## src/rtl/seq_alu_pkg.sv

```systemverilog
// Shared types for seq_alu: opcode encoding, FSM states and the registered flag bundle.
package seq_alu_pkg;

  typedef enum logic [3:0] {
    OP_ADD = 4'd0,
    OP_SUB = 4'd1,
    OP_AND = 4'd2,
    OP_OR  = 4'd3,
    OP_XOR = 4'd4,
    OP_NOT = 4'd5,
    OP_SHL = 4'd6,
    OP_SHR = 4'd7,
    OP_SRA = 4'd8,
    OP_MUL = 4'd9,
    OP_DIV = 4'd10,
    OP_REM = 4'd11
  } opcode_t;

  typedef enum logic [1:0] {
    S_IDLE = 2'd0,
    S_BUSY = 2'd1,
    S_DONE = 2'd2
  } state_t;

  typedef struct packed {
    logic zero;
    logic carry;
    logic overflow;
    logic sign;
    logic div_zero;
    logic illegal;
  } flags_t;

endpackage

```

## src/rtl/seq_alu_iter.sv

```systemverilog
// Bit-serial datapath: shift-add multiply and (with SEQ_ALU_DIV_EN) restoring divide.
// hi_o/lo_o expose the post-iteration values so the caller can register them on the done cycle.
module seq_alu_iter #(
  parameter int WIDTH = 32
) (
  input  logic             clk_i,
  input  logic             rst_i,
  input  logic             start_i,
`ifdef SEQ_ALU_DIV_EN
  input  logic             div_i,
`endif
  input  logic [WIDTH-1:0] a_i,
  input  logic [WIDTH-1:0] b_i,
  output logic             done_o,
  output logic [WIDTH-1:0] hi_o,
  output logic [WIDTH-1:0] lo_o
);

  localparam int CW = $clog2(WIDTH) + 1;

  logic [WIDTH-1:0] hi_q, hi_d;
  logic [WIDTH-1:0] lo_q, lo_d;
  logic [WIDTH-1:0] b_q;
  logic [CW-1:0]    cnt_q;
  logic [WIDTH:0]   v;

`ifdef SEQ_ALU_DIV_EN
  logic             div_q;
  logic [WIDTH:0]   x, y;
  logic             cin;
  logic             nb;
  logic [WIDTH+1:0] s;

  // One adder serves both: hi+B for multiply, {hi,lo msb}-B (via ~B+1) for divide.
  always_comb begin
    x    = {1'b0, hi_q};
    y    = {1'b0, b_q};
    cin  = 1'b0;
    hi_d = hi_q;
    lo_d = lo_q;
    v    = '0;
    if (div_q) begin
      x   = {hi_q, lo_q[WIDTH-1]};
      y   = ~{1'b0, b_q};
      cin = 1'b1;
    end
    s  = {1'b0, x} + {1'b0, y} + {{(WIDTH+1){1'b0}}, cin};
    nb = s[WIDTH+1];
    if (div_q) begin
      hi_d = nb ? s[WIDTH-1:0] : x[WIDTH-1:0];
      lo_d = {lo_q[WIDTH-2:0], nb};
    end else begin
      v    = lo_q[0] ? s[WIDTH:0] : x;
      hi_d = v[WIDTH:1];
      lo_d = {v[0], lo_q[WIDTH-1:1]};
    end
  end
`else
  logic [WIDTH:0] s;

  always_comb begin
    s    = {1'b0, hi_q} + {1'b0, b_q};
    v    = lo_q[0] ? s : {1'b0, hi_q};
    hi_d = v[WIDTH:1];
    lo_d = {v[0], lo_q[WIDTH-1:1]};
  end
`endif

  always_ff @(posedge clk_i) begin
    if (rst_i) begin
      hi_q  <= '0;
      lo_q  <= '0;
      b_q   <= '0;
      cnt_q <= '0;
`ifdef SEQ_ALU_DIV_EN
      div_q <= 1'b0;
`endif
    end else if (start_i) begin
      hi_q  <= '0;
      lo_q  <= a_i;
      b_q   <= b_i;
      cnt_q <= CW'(WIDTH);
`ifdef SEQ_ALU_DIV_EN
      div_q <= div_i;
`endif
    end else if (cnt_q != '0) begin
      hi_q  <= hi_d;
      lo_q  <= lo_d;
      cnt_q <= cnt_q - CW'(1);
    end
  end

  assign done_o = (cnt_q == CW'(1));
  assign hi_o   = hi_d;
  assign lo_o   = lo_d;

endmodule

```

## src/rtl/seq_alu.sv

```systemverilog
// Handshaked multi-cycle ALU: single-cycle ops in one cycle, MUL/DIV/REM iterate bit-serially.
// Define SEQ_ALU_DIV_EN to build the divider; otherwise DIV/REM report illegal.
module seq_alu
  import seq_alu_pkg::*;
#(
  parameter int WIDTH = 32
) (
  input  logic             clk,
  input  logic             rst,
  input  logic             in_valid,
  output logic             in_ready,
  input  logic [WIDTH-1:0] A,
  input  logic [WIDTH-1:0] B,
  input  logic [3:0]       opcode,
  output logic             out_valid,
  input  logic             out_ready,
  output logic [WIDTH-1:0] result,
  output logic             zero,
  output logic             carry,
  output logic             overflow,
  output logic             sign,
  output logic             div_zero,
  output logic             illegal
);

  localparam int SW = $clog2(WIDTH);

  state_t           state_q;
  opcode_t          op_q;
  logic [WIDTH-1:0] result_q;
  flags_t           flags_q;
  logic             out_valid_q;

  opcode_t          op;
  logic [SW-1:0]    shamt;
  logic [WIDTH-1:0] alu_res;
  flags_t           alu_fl;
  logic [WIDTH:0]   sum;
  logic [WIDTH:0]   wide;
  logic             iter_req;
  logic             start_iter;
  logic             iter_done;
  logic [WIDTH-1:0] iter_hi, iter_lo;
  logic [WIDTH-1:0] iter_res;
  flags_t           iter_fl;
`ifdef SEQ_ALU_DIV_EN
  logic             div_sel;
  logic             b_zero;
  assign b_zero = (B == '0);
`endif

  assign op    = opcode_t'(opcode);
  assign shamt = B[SW-1:0];

  always_comb begin
    alu_res  = '0;
    alu_fl   = '0;
    sum      = '0;
    wide     = '0;
    iter_req = 1'b0;
`ifdef SEQ_ALU_DIV_EN
    div_sel  = 1'b0;
`endif
    case (op)
      OP_ADD: begin
        sum             = {1'b0, A} + {1'b0, B};
        alu_res         = sum[WIDTH-1:0];
        alu_fl.carry    = sum[WIDTH];
        alu_fl.overflow = (A[WIDTH-1] == B[WIDTH-1]) && (alu_res[WIDTH-1] != A[WIDTH-1]);
      end
      OP_SUB: begin
        sum             = {1'b0, A} - {1'b0, B};
        alu_res         = sum[WIDTH-1:0];
        alu_fl.carry    = sum[WIDTH];
        alu_fl.overflow = (A[WIDTH-1] != B[WIDTH-1]) && (alu_res[WIDTH-1] != A[WIDTH-1]);
      end
      OP_AND: alu_res = A & B;
      OP_OR:  alu_res = A | B;
      OP_XOR: alu_res = A ^ B;
      OP_NOT: alu_res = ~A;
      // The extra guard bit catches the last bit shifted out (zero for a shift of 0).
      OP_SHL: begin
        wide         = {1'b0, A} << shamt;
        alu_res      = wide[WIDTH-1:0];
        alu_fl.carry = wide[WIDTH];
      end
      OP_SHR: begin
        wide         = {A, 1'b0} >> shamt;
        alu_res      = wide[WIDTH:1];
        alu_fl.carry = wide[0];
      end
      OP_SRA: begin
        wide         = $signed({A, 1'b0}) >>> shamt;
        alu_res      = wide[WIDTH:1];
        alu_fl.carry = wide[0];
      end
      OP_MUL: iter_req = 1'b1;
`ifdef SEQ_ALU_DIV_EN
      OP_DIV, OP_REM: begin
        if (b_zero) begin
          alu_res         = (op == OP_DIV) ? '1 : A;
          alu_fl.div_zero = 1'b1;
        end else begin
          iter_req = 1'b1;
          div_sel  = 1'b1;
        end
      end
`endif
      default: alu_fl.illegal = 1'b1;
    endcase
    alu_fl.zero = (alu_res == '0);
    alu_fl.sign = alu_res[WIDTH-1];
  end

  assign start_iter = (state_q == S_IDLE) && in_valid && iter_req;

  seq_alu_iter #(.WIDTH(WIDTH)) u_iter (
    .clk_i   (clk),
    .rst_i   (rst),
    .start_i (start_iter),
`ifdef SEQ_ALU_DIV_EN
    .div_i   (div_sel),
`endif
    .a_i     (A),
    .b_i     (B),
    .done_o  (iter_done),
    .hi_o    (iter_hi),
    .lo_o    (iter_lo)
  );

  always_comb begin
    iter_fl  = '0;
    iter_res = iter_lo;
    if (op_q == OP_REM) iter_res = iter_hi;
    if (op_q == OP_MUL) begin
      iter_fl.carry    = (iter_hi != '0);
      iter_fl.overflow = (iter_hi != '0);
    end
    iter_fl.zero = (iter_res == '0);
    iter_fl.sign = iter_res[WIDTH-1];
  end

  always_ff @(posedge clk) begin
    if (rst) begin
      state_q     <= S_IDLE;
      op_q        <= OP_ADD;
      result_q    <= '0;
      flags_q     <= '0;
      out_valid_q <= 1'b0;
    end else begin
      case (state_q)
        S_IDLE: begin
          if (in_valid) begin
            op_q <= op;
            if (iter_req) begin
              state_q <= S_BUSY;
            end else begin
              state_q     <= S_DONE;
              out_valid_q <= 1'b1;
              result_q    <= alu_res;
              flags_q     <= alu_fl;
            end
          end
        end
        S_BUSY: begin
          if (iter_done) begin
            state_q     <= S_DONE;
            out_valid_q <= 1'b1;
            result_q    <= iter_res;
            flags_q     <= iter_fl;
          end
        end
        S_DONE: begin
          if (out_ready) begin
            state_q     <= S_IDLE;
            out_valid_q <= 1'b0;
          end
        end
        default: state_q <= S_IDLE;
      endcase
    end
  end

  // Gated by rst so nothing is offered while the block is held in reset.
  assign in_ready  = (state_q == S_IDLE) && !rst;
  assign out_valid = out_valid_q;
  assign result    = result_q;
  assign zero      = flags_q.zero;
  assign carry     = flags_q.carry;
  assign overflow  = flags_q.overflow;
  assign sign      = flags_q.sign;
  assign div_zero  = flags_q.div_zero;
  assign illegal   = flags_q.illegal;

endmodule

```

## config.mk

```make
export PLATFORM = ihp-sg13g2
export DESIGN_NAME = seq_alu
export DESIGN_NICKNAME = d
export VERILOG_FILES = /design/src/rtl/seq_alu_pkg.sv /design/src/rtl/seq_alu_iter.sv /design/src/rtl/seq_alu.sv
export SDC_FILE = /design/constraint.sdc
export NUM_CORES = 1
export LEC_CHECK = 0
export BUFFER_PORTS_ARGS = -buffer_cell sg13g2_buf_2
export CORE_MARGIN = 30
export CORE_UTILIZATION = 50
export DETAILED_ROUTE_END_ITERATION = 8
export PLACE_DENSITY_LB_ADDON = 0.12
export SYNTH_ARGS = -nofsm -noshare
export SYNTH_HDL_FRONTEND = slang
export SYNTH_HIERARCHICAL = 1
export SYNTH_SLANG_ARGS = --single-unit
```

## constraint.sdc

```tcl
create_clock -name clk -period 3.6 [get_ports clk]
set_input_delay 0.54 -clock clk [delete_from_list [all_inputs] [get_ports clk]]
set_output_delay 0.54 -clock clk [all_outputs]
set_load 0.05 [all_outputs]
```

After elaboration in Yosys (flattened, before gate mapping) --
Cells that the tools add are included.
Storage, ports and cells: register bits 147, output and inout port bits 40, word-level logic and storage cells 99
Cells by class: $add $sub $neg 4, equal/unequal tests 22, shift operators 3, mux-type cells 30, bitwise logic cells 4, reduce and logical (&&, ||, !) cells 21
Operators with widths (count):
- 32-bit case mux with 9 select lines | 1
- 32-bit two-way mux | 6
- 32-bit by 32-bit adder with 33-bit output | 2
- 32-bit zero test | 2
- 32-bit case mux with 2 select lines | 1
- 33-bit two-way mux | 1
- 32-bit by 5-bit left shift with 33-bit output | 1
- 33-bit by 5-bit >> shifter with 33-bit output | 1
- 33-bit by 5-bit >>> shifter with 33-bit output | 1
- 32-bit by 32-bit subtractor with 33-bit output | 1
- 32-bit AND | 1
- 32-bit inverter | 1
- 32-bit OR | 1
- 32-bit nonzero test | 1
- 32-bit XOR | 1
- 6-bit two-way mux | 5
- 4-bit by 3-bit == test with 1-bit output, second input constant | 4
- 4-bit == test, second input constant | 4
- 6-bit case mux with 2 select lines | 1
- 2-bit two-way mux | 5
- 10-bit OR reduction | 1
- 4-bit by 2-bit == test with 1-bit output, second input constant | 2
- 2-bit != test, second input constant | 4
- 6-bit by 1-bit == test with 1-bit output, second input constant | 1
- other kinds (23) | 35

Depth between registers and ports, before layout --
Gate-level depths: netlist (run 1).
depth in word-level cells 7, depth in mapped cells 22, gate-level depth less buffers 19

Cells and area by module --
The synthesis (run 1) kept the hierarchy.
By module, submodules not included:
- seq_alu | instances 1, cells each 1935, area each 22356.5 um^2
- seq_alu_iter | instances 1, cells each 996, area each 13005.0 um^2

Least setup slack after synthesis (run 1) --
No wires, ideal clock.
kind input-to-reg, start input B[0], end register flags_q, in the netlist zero, setup time 128 ps, data arrival time 2723 ps, required time 3472 ps, path slack 749 ps, cell stages on the path 16, buffers on the path 3, cell sequence buf_8 -> buf_4 -> buf_4 -> mux4_1 -> mux4_1 -> nand2_1 -> nand3_1 -> nor4_1 -> and4_1 -> and3_1 -> nand4_1 -> nor4_1 -> and4_1 -> nand4_1 -> or4_1 -> o21ai_1
Between the ends: cells in the longest elaborated chain, start to end 6
RTL lines:
- start, declared | line seq_alu.sv:13 | input logic [WIDTH-1:0] B,
- 32-bit by 32-bit subtractor with 33-bit output, or another cell as far along | line seq_alu.sv:72 | sum = {1'b0, A} - {1'b0, B};
- 32-bit case mux with 9 select lines * | line seq_alu.sv:64 | case (op)
- 32-bit zero test * | line seq_alu.sv:111 | alu_fl.zero = (alu_res == '0);
- 6-bit two-way mux * | line seq_alu.sv:155 | if (iter_req) begin
- 6-bit two-way mux * | line seq_alu.sv:153 | if (in_valid) begin
- 6-bit case mux with 2 select lines * | line seq_alu.sv:151 | case (state_q)
- end signal, assigned | line seq_alu.sv:161 | flags_q <= alu_fl;
- end signal, assigned | line seq_alu.sv:170 | flags_q <= iter_fl;
- end, declared | line seq_alu.sv:31 | flags_t flags_q;
Mark *: on every way between the ends. The rest lies on a longest branch, timed or not. The select of a mux whose other input is x is not followed. A chain may end at the register's enable or synchronous reset.

Worst setup path in the final report (run 1) --
start register u_iter.b_q[4], end register flags_q, in the netlist carry
Between the ends: cells in the longest elaborated chain, start to end 6
RTL lines:
- start, declared | line seq_alu_iter.sv:23 | logic [WIDTH-1:0] b_q;
- start signal, assigned | line seq_alu_iter.sv:81 | b_q <= b_i;
- 32-bit by 32-bit adder with 33-bit output | line seq_alu_iter.sv:62 | s = {1'b0, hi_q} + {1'b0, b_q};
- 33-bit two-way mux | line seq_alu_iter.sv:63 | v = lo_q[0] ? s : {1'b0, hi_q};
- named net iter_hi[30] | line seq_alu.sv:43 | logic [WIDTH-1:0] iter_hi, iter_lo;
- 32-bit nonzero test | line seq_alu.sv:136 | iter_fl.carry = (iter_hi != '0);
- 2-bit two-way mux | line seq_alu.sv:135 | if (op_q == OP_MUL) begin
- 6-bit two-way mux | line seq_alu.sv:166 | if (iter_done) begin
- 6-bit case mux with 2 select lines | line seq_alu.sv:151
The timed path passes the listed nets, and every way through them passes these cells. The select of a mux whose other input is x is not followed.

==> results of run 1 <==
## layout by cell type, fill, tap and decap left out, drive strengths merged, types with 28 or more instances in the layout
cell type and instances:
nand2b 98, nand4 28, o21ai 247, nor2b 53, nor4 47, or2 36, nor2 288, nor3 86
dfrbpq 145, inv 106, xnor2 65, and2 52, a22oi 80, xor2 32, mux4 59, tiehi 145
mux2 124, a21o 46, a21oi 350, nand3 92, a221oi 67, nand2 383, buf 625
## synth_stat cells, types with 43 or more instances
master,count
nand2_1,380
a21oi_1,344
nor2_1,285
buf_1,269
o21ai_1,247
dfrbpq_1,145
mux2_1,124
nand2b_1,97
nand3_1,92
inv_1,89
nor3_1,81
a22oi_1,80
buf_2,75
a221oi_1,67
xnor2_1,65
mux4_1,59
and2_1,52
nor2b_1,51
a21o_1,45
nor4_1,43
## logic make-up (layout without fill, tap and decap cells)
family	after synthesis	count (layout)	synth area share
simple gates	1227	1227	0.295
buf+inv	486	731	0.114
flops	145	145	0.201
xor+xnor	97	97	0.0398
compound gates	790	790	0.223
mux	183	183	0.127
other cells	3	146	0.000616
## cell type report
cell class,instances,share of cell area
Clock buffer,49,0.0384
Clock inverter,15,0.00209
Multi-Input combinational cell,2297,0.621
Timing Repair Buffer,576,0.117
Tie cell,146,0.0271
Inverter,91,0.0128
Sequential cell,145,0.182
## state kept, by name, summed over array words and instances, names as in the netlist
register      cells
result           32
op_q              4
u_iter/b_q       32
out_valid         1
zero              1
carry             1
u_iter/lo_q      32
u_iter/hi_q      32
illegal           1
state_q           2
overflow          1
u_iter/cnt_q      6
## metrics by stage
step | worst slack [ps] | cells
detailed placement | -358 | 3234
finish | 204 | 3319
floorplan | 749 | 3074
global placement | -344 | 3234
CTS | 6.11 | 3305
global route | -33.9 | 3319
## routing by layer
metal	wire length, um	GRT usage
Metal2	50900	0.315
Metal4	11700	0.0187
Metal5	593	0.000671
Metal3	50700	0.218
## final timing paths
path | slack, ps | start | to | cells past startpoint
worst max register to register | 200 | u_iter/b_q[4] | carry | 22
worst min register to register | 290 | result[14] | result[14] | 2
worst max-delay path | 200 | u_iter/b_q[4] | carry | 22
worst min-delay path | 290 | result[14] | result[14] | 2
## what timing repair did
action	CTS	global route
pin swaps	7	20
setup buffers	7	14
endpoints found under the setup margin	2	2
endpoints found under the hold margin	0	0
gates resized for setup	2	20
## power groups by stage
| stage | Sequential [mW] | Clock [mW] | Combinational (mW) |
|---|---|---|---|
| after global placement | 2.62 | 0 | 2.27 |
| final | 2.61 | 1.99 | 2.38 |
| after detailed placement | 2.63 | 0 | 2.29 |
| after global routing | 2.63 | 2.08 | 2.58 |
| after CTS | 2.61 | 2.00 | 2.31 |
| after floorplan | 2.57 | 0 | 1.63 |
## critical path, delay by kind of cell (launching register included)
kind | cells | cell delay, ps
buf+inv | 4 | 520
compound gates | 9 | 1080
flops | 1 | 260
simple gates | 9 | 1400
==> metrics, run 1 <==
status=complete, but fails checks; failing checks=fanout limit; CP max FO=7; port buffer count=110; vias in the first global route=21900; Final nets=3378; layout cell share with drive strength beyond 1=0.0780; GRT Util Overall=0.135; final setup TNS=0 ps; Layout Area Growth over Synthesis=10.7%; Synth Instances=2931; Die Area=106000 um2; biggest area consumer among synthesized cells=dfrbpq_1; sequential share of power=0.374; critical path, cell by cell=o21ai_1 > a22oi_1 > nand3_1 > o21ai_1 > buf_4 > o21ai_1 > buf_2 > a22oi_1 > buf_4 > nor3_2 > o21ai_1 > buf_1 > a221oi_1 > or4_1 > nor4_2 > nand4_1 > o21ai_1 > nand2_2 > nor4_2 > nand2b_1 > a21oi_2 > nor4_1; Max VDD drop=10.4 mV; Starting Density=0.504; prevailing post-synth register cell=dfrbpq_1; fillers=4154; drt pass-1 iters=7; Root Buffer=buf_8; Clock Skew=13.0 ps; routed via count=23500; Clk Latency, worst-skew pair=390 ps; Logic pwr share=0.341; Clk pin slew, worst setup/hold paths=30 ps; core area=70200 um2; final core occ=0.557; total of max-cap violations=0; Placement Cell Area=37300 um2; net switching power=2.37 mW; Power Dens Cells=179 nW/um2; area of the multi-input gates=24300 um2; hold_buf cts=0; row count=70; Design Area, Final=39100 um2; post-synthesis cell type count=45; sequential area share after synthesis=0.201; Fin Hold WS=294 ps; internal power=4.62 mW; Clk network pwr share=0.285; DRT iter0 DRCs=2081; Detail Route Antenna Nets=0; Max-slew headroom=0.741; arrival time at the worst endpoint=3650 ps; Worst Max-Slew Pin Slew=651 ps; P_leak=2100 nW; largest net degree at the start of global routing=17; TritonCTS buffer count=49; f_max=294 MHz; mapped cell area=35400 um2; CP most frequent cell=o21ai_1; die height=326 um; max incr delay on CP=340 ps; post-synthesis register bit count=145; Setup Viol. Count Final=0; Longest Clk Path Bufs=3; crit end category=flop; Ant. Diodes=0; Crit Path Category=reg -> reg; HPWL Detailed=95200 um; Die X=326 um; Routed wire per std cell=34.3 um; Total Power=6.99 mW; Worst Path Required=3850 ps; period utilization=0.943; Sw Ratio=0.339; first-pass GRT wire length=165000 um; Hold/Removal Path Class=reg -> reg; clock sinks=145; global route overflow=0; Seq. cell area=7120 um2; num ports=112; CTS tree=done; Yosys warnings=4; element type at the critical path start=flop; Tap Cells=0; placer congestion estimate=0.614; max-fanout violation count=1; DRC Markers=0; Max Slew Vio Count=0; area share of the largest cell type after synthesis=0.201; largest cells by area after synthesis=dfrbpq_1 20%, a21oi_1 8.8%, nand2_1 7.8%; H-tree levels=5; crit path max-delay cell type=nand4_1; final hold violations=0; Final min period=3400 ps; Mapped Avg Cell Area=12.1 um2; initial antenna violation count=0; Total Wirelength=114000 um; Vias/cell=7.07
Power figures use the tool's default switching activity.
==> inputs of run 2 (changes only) <==
--- a/config.mk
+++ b/config.mk
@@ -6,6 +6,7 @@
 export NUM_CORES = 1
 export LEC_CHECK = 0
 export BUFFER_PORTS_ARGS = -buffer_cell sg13g2_buf_2
+export CORE_ASPECT_RATIO = 1.1
 export CORE_MARGIN = 30
 export CORE_UTILIZATION = 50
 export DETAILED_ROUTE_END_ITERATION = 8
==> run 2 against run 1 <==
Critical endpoint unchanged. Utilization is 0.20 points lower. Sequential power barely moved. Final cell count shrank 1.1%. The run still ends with fanout limit unresolved.
==> metrics, run 2 (synthesized netlist as in run 1, its figures left out) <==
status=complete, but fails checks; failing checks=fanout limit; Layout Area Growth over Synthesis=9.57%; drt pass-1 iters=5 (-2); max-fanout violation count=1 (unchanged); TritonCTS buffer count=49 (unchanged); Root Buffer=buf_8; initial antenna violation count=0 (unchanged); CTS tree=done; Cells after DPL=3213 (-0.65%); vias in the first global route=21600 (-1.2%); arrival time at the worst endpoint=3710 ps (+60 ps); Worst setup endpoint=carry; Hold/Removal Path Class=reg -> reg; DRT iter0 DRCs=2144 (+3.0%); Fin Hold WS=294 ps (-0.597 ps); crit path max-delay cell type=dfrbpq_1; worst reg2reg path depth=24 (+9.1%); Max VDD drop=6.54 mV (-37%); total of max-cap violations=0 (unchanged); Clock Skew=23.2 ps (+10.2 ps); Setup Viol. Count Final=0 (unchanged); final std cells w/o fill=3283 (-1.1%); Clk Latency, worst-skew pair=400 ps (about the same); Final min period=3440 ps (+47.0 ps); core area=69800 um2 (-0.62%); Clk pin slew, worst setup/hold paths=30 ps (about the same); Routed wire per std cell=34.7 um (+1.1%); Starting Density=0.507 (+0.00313); Tap Cells=0 (unchanged); clock sinks=145 (unchanged); hold_buf cts=0 (unchanged); period utilization=0.956 (+0.0130); Max-slew headroom=0.769 (+0.0284); Crit Path Category=reg -> reg; global route overflow=0 (unchanged); DRC Markers=0 (unchanged); port buffer count=110 (unchanged); Seq. cell area=7100 um2 (-0.18%); first-pass GRT wire length=164000 um (-0.71%); Ant. Diodes=0 (unchanged); final hold violations=0 (unchanged); CP max FO=5 (-2); crit path launch=u_iter/b_q[1]; Max Slew Vio Count=0 (unchanged); num ports=112 (unchanged); HPWL Detailed=96500 um (+1.3%); Longest Clk Path Bufs=3 (unchanged); P_leak=2080 nW (-1.1%); final setup TNS=0 ps (unchanged); Detail Route Antenna Nets=0 (unchanged); Power Dens Cells=178 nW/um2 (about the same); largest net degree at the start of global routing=17 (unchanged); critical hold path startpoint=result[16]; routed via count=23400 (-0.24%); Die X=314 um (-3.8%); Total Wirelength=114000 um (about the same); Vias/cell=7.13 (+0.85%); Final nets=3342 (-1.1%); Worst Max-Slew Pin Slew=579 ps (-71.1 ps); Reg2Reg Setup Slack=160 ps (-50 ps); element type at the critical path start=flop; Hold Path Depth=2 (unchanged); max incr delay on CP=220 ps (-120 ps); Die Area=106000 um2 (about the same); worst r2r src=u_iter/b_q[1]; fillers=4207 (+1.3%); final core occ=0.555 (-0.00200); area of the multi-input gates=24300 um2 (about the same); critical path, cell by cell=a22oi_1 > nor2_2 > a221oi_1 > buf_2 > o21ai_1 > o21ai_1 > buf_2 > buf_1 > and2_1 > a221oi_1 > nor3_1 > xnor2_1 > nand2_1 > xnor2_1 > nor4_2 > nand4_1 > o21ai_1 > nand2_1 > buf_4 > nor4_1 > nand2b_1 > a21oi_1 > buf_2 > nor4_1; row count=73 (+4.3%); Total Power=6.91 mW (-1.1%); most common cell after layout, fill and taps aside=buf_1; layout cell share with drive strength beyond 1=0.0731 (-0.00493); die height=339 um (+4.0%); GRT Util Overall=0.136 (+0.000355); H-tree levels=5 (unchanged); placer congestion estimate=0.640 (+4.4%); reg-to-reg endpoint=carry; crit end category=flop; Worst Path Required=3860 ps (about the same); f_max=290 MHz (-1.4%); commonest cells after routing, fill and taps aside=385 x buf_1, 379 x nand2_1, 344 x a21oi_1, 284 x nor2_1, 247 x o21ai_1
run 2: changes by cell type in the layout (fill, tap and decap cells not counted), moves of 2 or more:
cell,before,now
buf_8,37,34
buf_2,147,149
buf_4,10,5
buf_1,415,385
dfrbpq_1,138,145
dfrbpq_2,7,0
a21oi_1,342,344
a21oi_2,8,6
run 2: metal layers:
metal / wire, um / GRT usage
Metal5: 1110 / 0.00281
Metal4: 14000 / 0.0262
Metal3: 47700 / 0.205
Metal2: 51000 / 0.322
run 2: power breakdown:
| part | switching (mW) | internal, mW |
|---|---|---|
| Clock | 0.625 | 1.33 |
| Sequential | 0.132 | 2.45 |
| Combinational | 1.55 | 0.815 |
run 2: final cells by class:
type	instances	area share
flip-flops and latches	145	0.183
tie cells	146	0.0273
clock buffers	49	0.0388
inverters	91	0.0129
repair buffers	540	0.109
clock inverters	15	0.00211
multi-input cells	2297	0.626
run 2: metrics by stage:
stage	area [um2]	worst slack, ps
after floorplan	36400	749
after global placement	37100	-46.4
after detailed placement	37100	-72.3
after CTS	38600	60.2
after global routing	38800	-38.1
final	38800	157
run 2: worst min path at each step:
stage | endpoint | slack, ps
4_1_cts | result[16] | 300
6_report | result[16] | 290
2_1_floorplan | u_iter/cnt_q[2] | 280
3_5_place_dp | result[16] | 290
5_1_grt | u_iter/b_q[24] | 310
3_3_place_gp | result[26] | 280
run 2: worst max-delay path, delay by kind of cell, from the launching register on:
kind,cells,cell delay (ps)
simple gates,10,1250
flops,1,220
xor+xnor,2,330
compound gates,7,990
buf+inv,5,570
run 2: repair_timing:
| action | in CTS | in global routing |
|---|---|---|
| gates resized for setup | 0 | 7 |
| setup buffers | 0 | 6 |
| setup endpoints to repair | 0 | 1 |
==> inputs of run 3 (changes only) <==
--- a/config.mk
+++ b/config.mk
@@ -5,13 +5,15 @@
 export SDC_FILE = /design/constraint.sdc
 export NUM_CORES = 1
 export LEC_CHECK = 0
-export BUFFER_PORTS_ARGS = -buffer_cell sg13g2_buf_2
 export CORE_ASPECT_RATIO = 1.1
 export CORE_MARGIN = 30
 export CORE_UTILIZATION = 50
 export DETAILED_ROUTE_END_ITERATION = 8
+export DONT_BUFFER_PORTS = 1
+export MAX_ROUTING_LAYER = Metal4
 export PLACE_DENSITY_LB_ADDON = 0.12
 export SYNTH_ARGS = -nofsm -noshare
 export SYNTH_HDL_FRONTEND = slang
 export SYNTH_HIERARCHICAL = 1
 export SYNTH_SLANG_ARGS = --single-unit
+export TNS_END_PERCENT = 100
==> run 3 against run 2 <==
The run still ends with fanout limit unresolved. Final cell count down 9.7%. Register-to-register slack better by 290 ps. Non-clock buffer count down 336. Clock power about the same. Fmax grew 9.1%. Clock skew decreased by 7.4 ps. Cell area is 6.9% lower.
==> metrics, run 3 (synthesized netlist as in run 1, its figures left out) <==
CP most frequent cell=o21ai_1; Routed wire per std cell=36.7 um (+5.8%); drt pass-1 iters=7 (+2); Crit Path Category=reg -> reg; Longest Clk Path Bufs=3 (unchanged); placer congestion estimate=0.724 (+13%); unrepaired setup endpoints after global routing=false; CTS tree=done; Starting Density=0.507 (unchanged); core area=69800 um2 (unchanged); Final nets=3006 (-10%); Power Dens Cells=183 nW/um2 (+2.5%); routed via count=22300 (-4.9%); Fin Hold WS=215 ps (-78.2 ps); crit end category=flop; Layout Area Growth over Synthesis=2.02%; global route overflow=0 (unchanged); commonest cells after routing, fill and taps aside=380 x nand2_1, 344 x a21oi_1, 285 x nor2_1, 247 x o21ai_1, 192 x buf_1; sequential share of power=0.402 (+0.028); Detail Route Antenna Nets=0 (unchanged); Total Wirelength=109000 um (-4.4%); Largest delay share family, worst path=simple AND/OR/NAND/NOR gates; Vias/cell=7.51 (+5.3%); Hold/Removal Path Class=in -> reg; vias in the first global route=20600 (-5.0%); Clk Latency, worst-skew pair=390 ps (about the same); final setup TNS=0 ps (unchanged); DRC Markers=0 (unchanged); period utilization=0.877 (-0.0797); num ports=112 (unchanged); element type at the critical path start=flop; Clk network pwr share=0.297 (+0.014); total of max-cap violations=0 (unchanged); largest net degree at the start of global routing=113 (+96); Post-Place Setup Slack=181 ps (+254 ps); Post CTS Setup Buffer Count=0 (unchanged); Final min period=3160 ps (-287 ps); status=complete, but fails checks; arrival time at the worst endpoint=3430 ps (-280 ps); final hold violations=0 (unchanged); TritonCTS buffer count=49 (unchanged); layout cell share with drive strength beyond 1=0.0309 (-0.0422); clock sinks=145 (unchanged); GRT Util Overall=0.178 (+0.0420); first-pass GRT wire length=158000 um (-4.0%); Total Power=6.60 mW (-4.5%); internal power=4.50 mW (-2.1%); Clock Skew=15.8 ps (-7.40 ps); f_max=317 MHz (+9.1%); Clk pin slew, worst setup/hold paths=30 ps (about the same); Max VDD drop=4.30 mV (-34%); Sw Ratio=0.317 (-0.0172); WP buf/inv=3 (-2); initial antenna violation count=0 (unchanged); port buffer count=0 (-100%); critical path, cell by cell=xnor2_1 > nor3_1 > nand3_1 > o21ai_1 > o21ai_1 > buf_2 > a22oi_1 > nor3_2 > o21ai_1 > buf_1 > a221oi_1 > or4_1 > nor4_1 > nand4_1 > o21ai_1 > nand2_1 > buf_4 > nor4_1 > nand2b_1 > a21oi_1 > nor4_1; Setup Viol. Count Final=0 (unchanged); crit path max-delay cell type=or4_1; H-tree levels=5 (unchanged); Logic pwr share=0.301 (-0.042); Die X=314 um (unchanged); HPWL Detailed=87200 um (-9.6%); Placement Cell Area=34400 um2 (-7.2%); P_leak=2230 nW (+7.2%); most common cell after layout, fill and taps aside=nand2_1; Post-CTS Resized=0 (unchanged); Root Buffer=buf_8; Max Slew Vio Count=0 (unchanged); die height=339 um (unchanged); Worst Max-Slew Pin Slew=714 ps (+135 ps); Tap Cells=0 (unchanged); Design Area, Final=36100 um2 (-6.9%); Die Area=106000 um2 (unchanged); max-fanout violation count=1 (unchanged); CP max FO=5 (unchanged); setup ws final=444 ps (+287 ps); net switching power=2.09 mW (-9.5%); DRT iter0 DRCs=2277 (+6.2%); row count=73 (unchanged); Worst Path Required=3870 ps (about the same); failing checks=fanout limit; hold_buf cts=0 (unchanged); Max-slew headroom=0.715 (-0.0538); max incr delay on CP=260 ps (+40 ps)
## run 3: cell types whose count changed in the layout (fill, tap and decap cells not counted), sizes merged
cell and delta:
antennanp +19, buf -336
## run 3: power by group through the flow
stage,Sequential [mW],Clock [mW],Combinational (mW)
2_1_floorplan,2.57,0,1.63
3_3_place_gp,2.67,0,1.92
3_5_place_dp,2.67,0,1.93
4_1_cts,2.65,1.97,1.94
5_1_grt,2.67,2.05,2.17
6_report,2.65,1.96,1.99
## run 3: layout make-up
cell class / instances / area [um2]
Timing Repair Buffer: 204 / 1520
Antenna cell: 19 / 103
Multi-Input combinational cell: 2297 / 24200
Inverter: 91 / 499
Fill cell: 4258 / 33700
Sequential cell: 145 / 7100
Clock inverter: 15 / 81.6
Tie cell: 146 / 1060
Clock buffer: 49 / 1500
## run 3: final timing paths
path         depth (start not counted)    endpoint           start  slack (ps)
max                                 21       carry  u_iter/hi_q[8]         440
min                                  1  result[16]             rst         220
max reg2reg                         21       carry  u_iter/hi_q[8]         440
min reg2reg                          2     op_q[0]         op_q[0]         300
## run 3: through the flow
stage	util	std cells
after CTS	0.515	2947
final	0.517	2966
after global placement	0.493	2883
after floorplan	-	3074
after global routing	0.515	2947
after detailed placement	0.493	2883
## run 3: routing by layer
layer,part of all wire,track usage,routed length (um),vias to the layer above
Metal5,0,-,0,-
Metal2,0.47,0.319,50800,10600
Metal3,0.43,0.198,46500,1449
Metal1,-,-,-,10200
Metal4,0.11,0.0114,11500,0
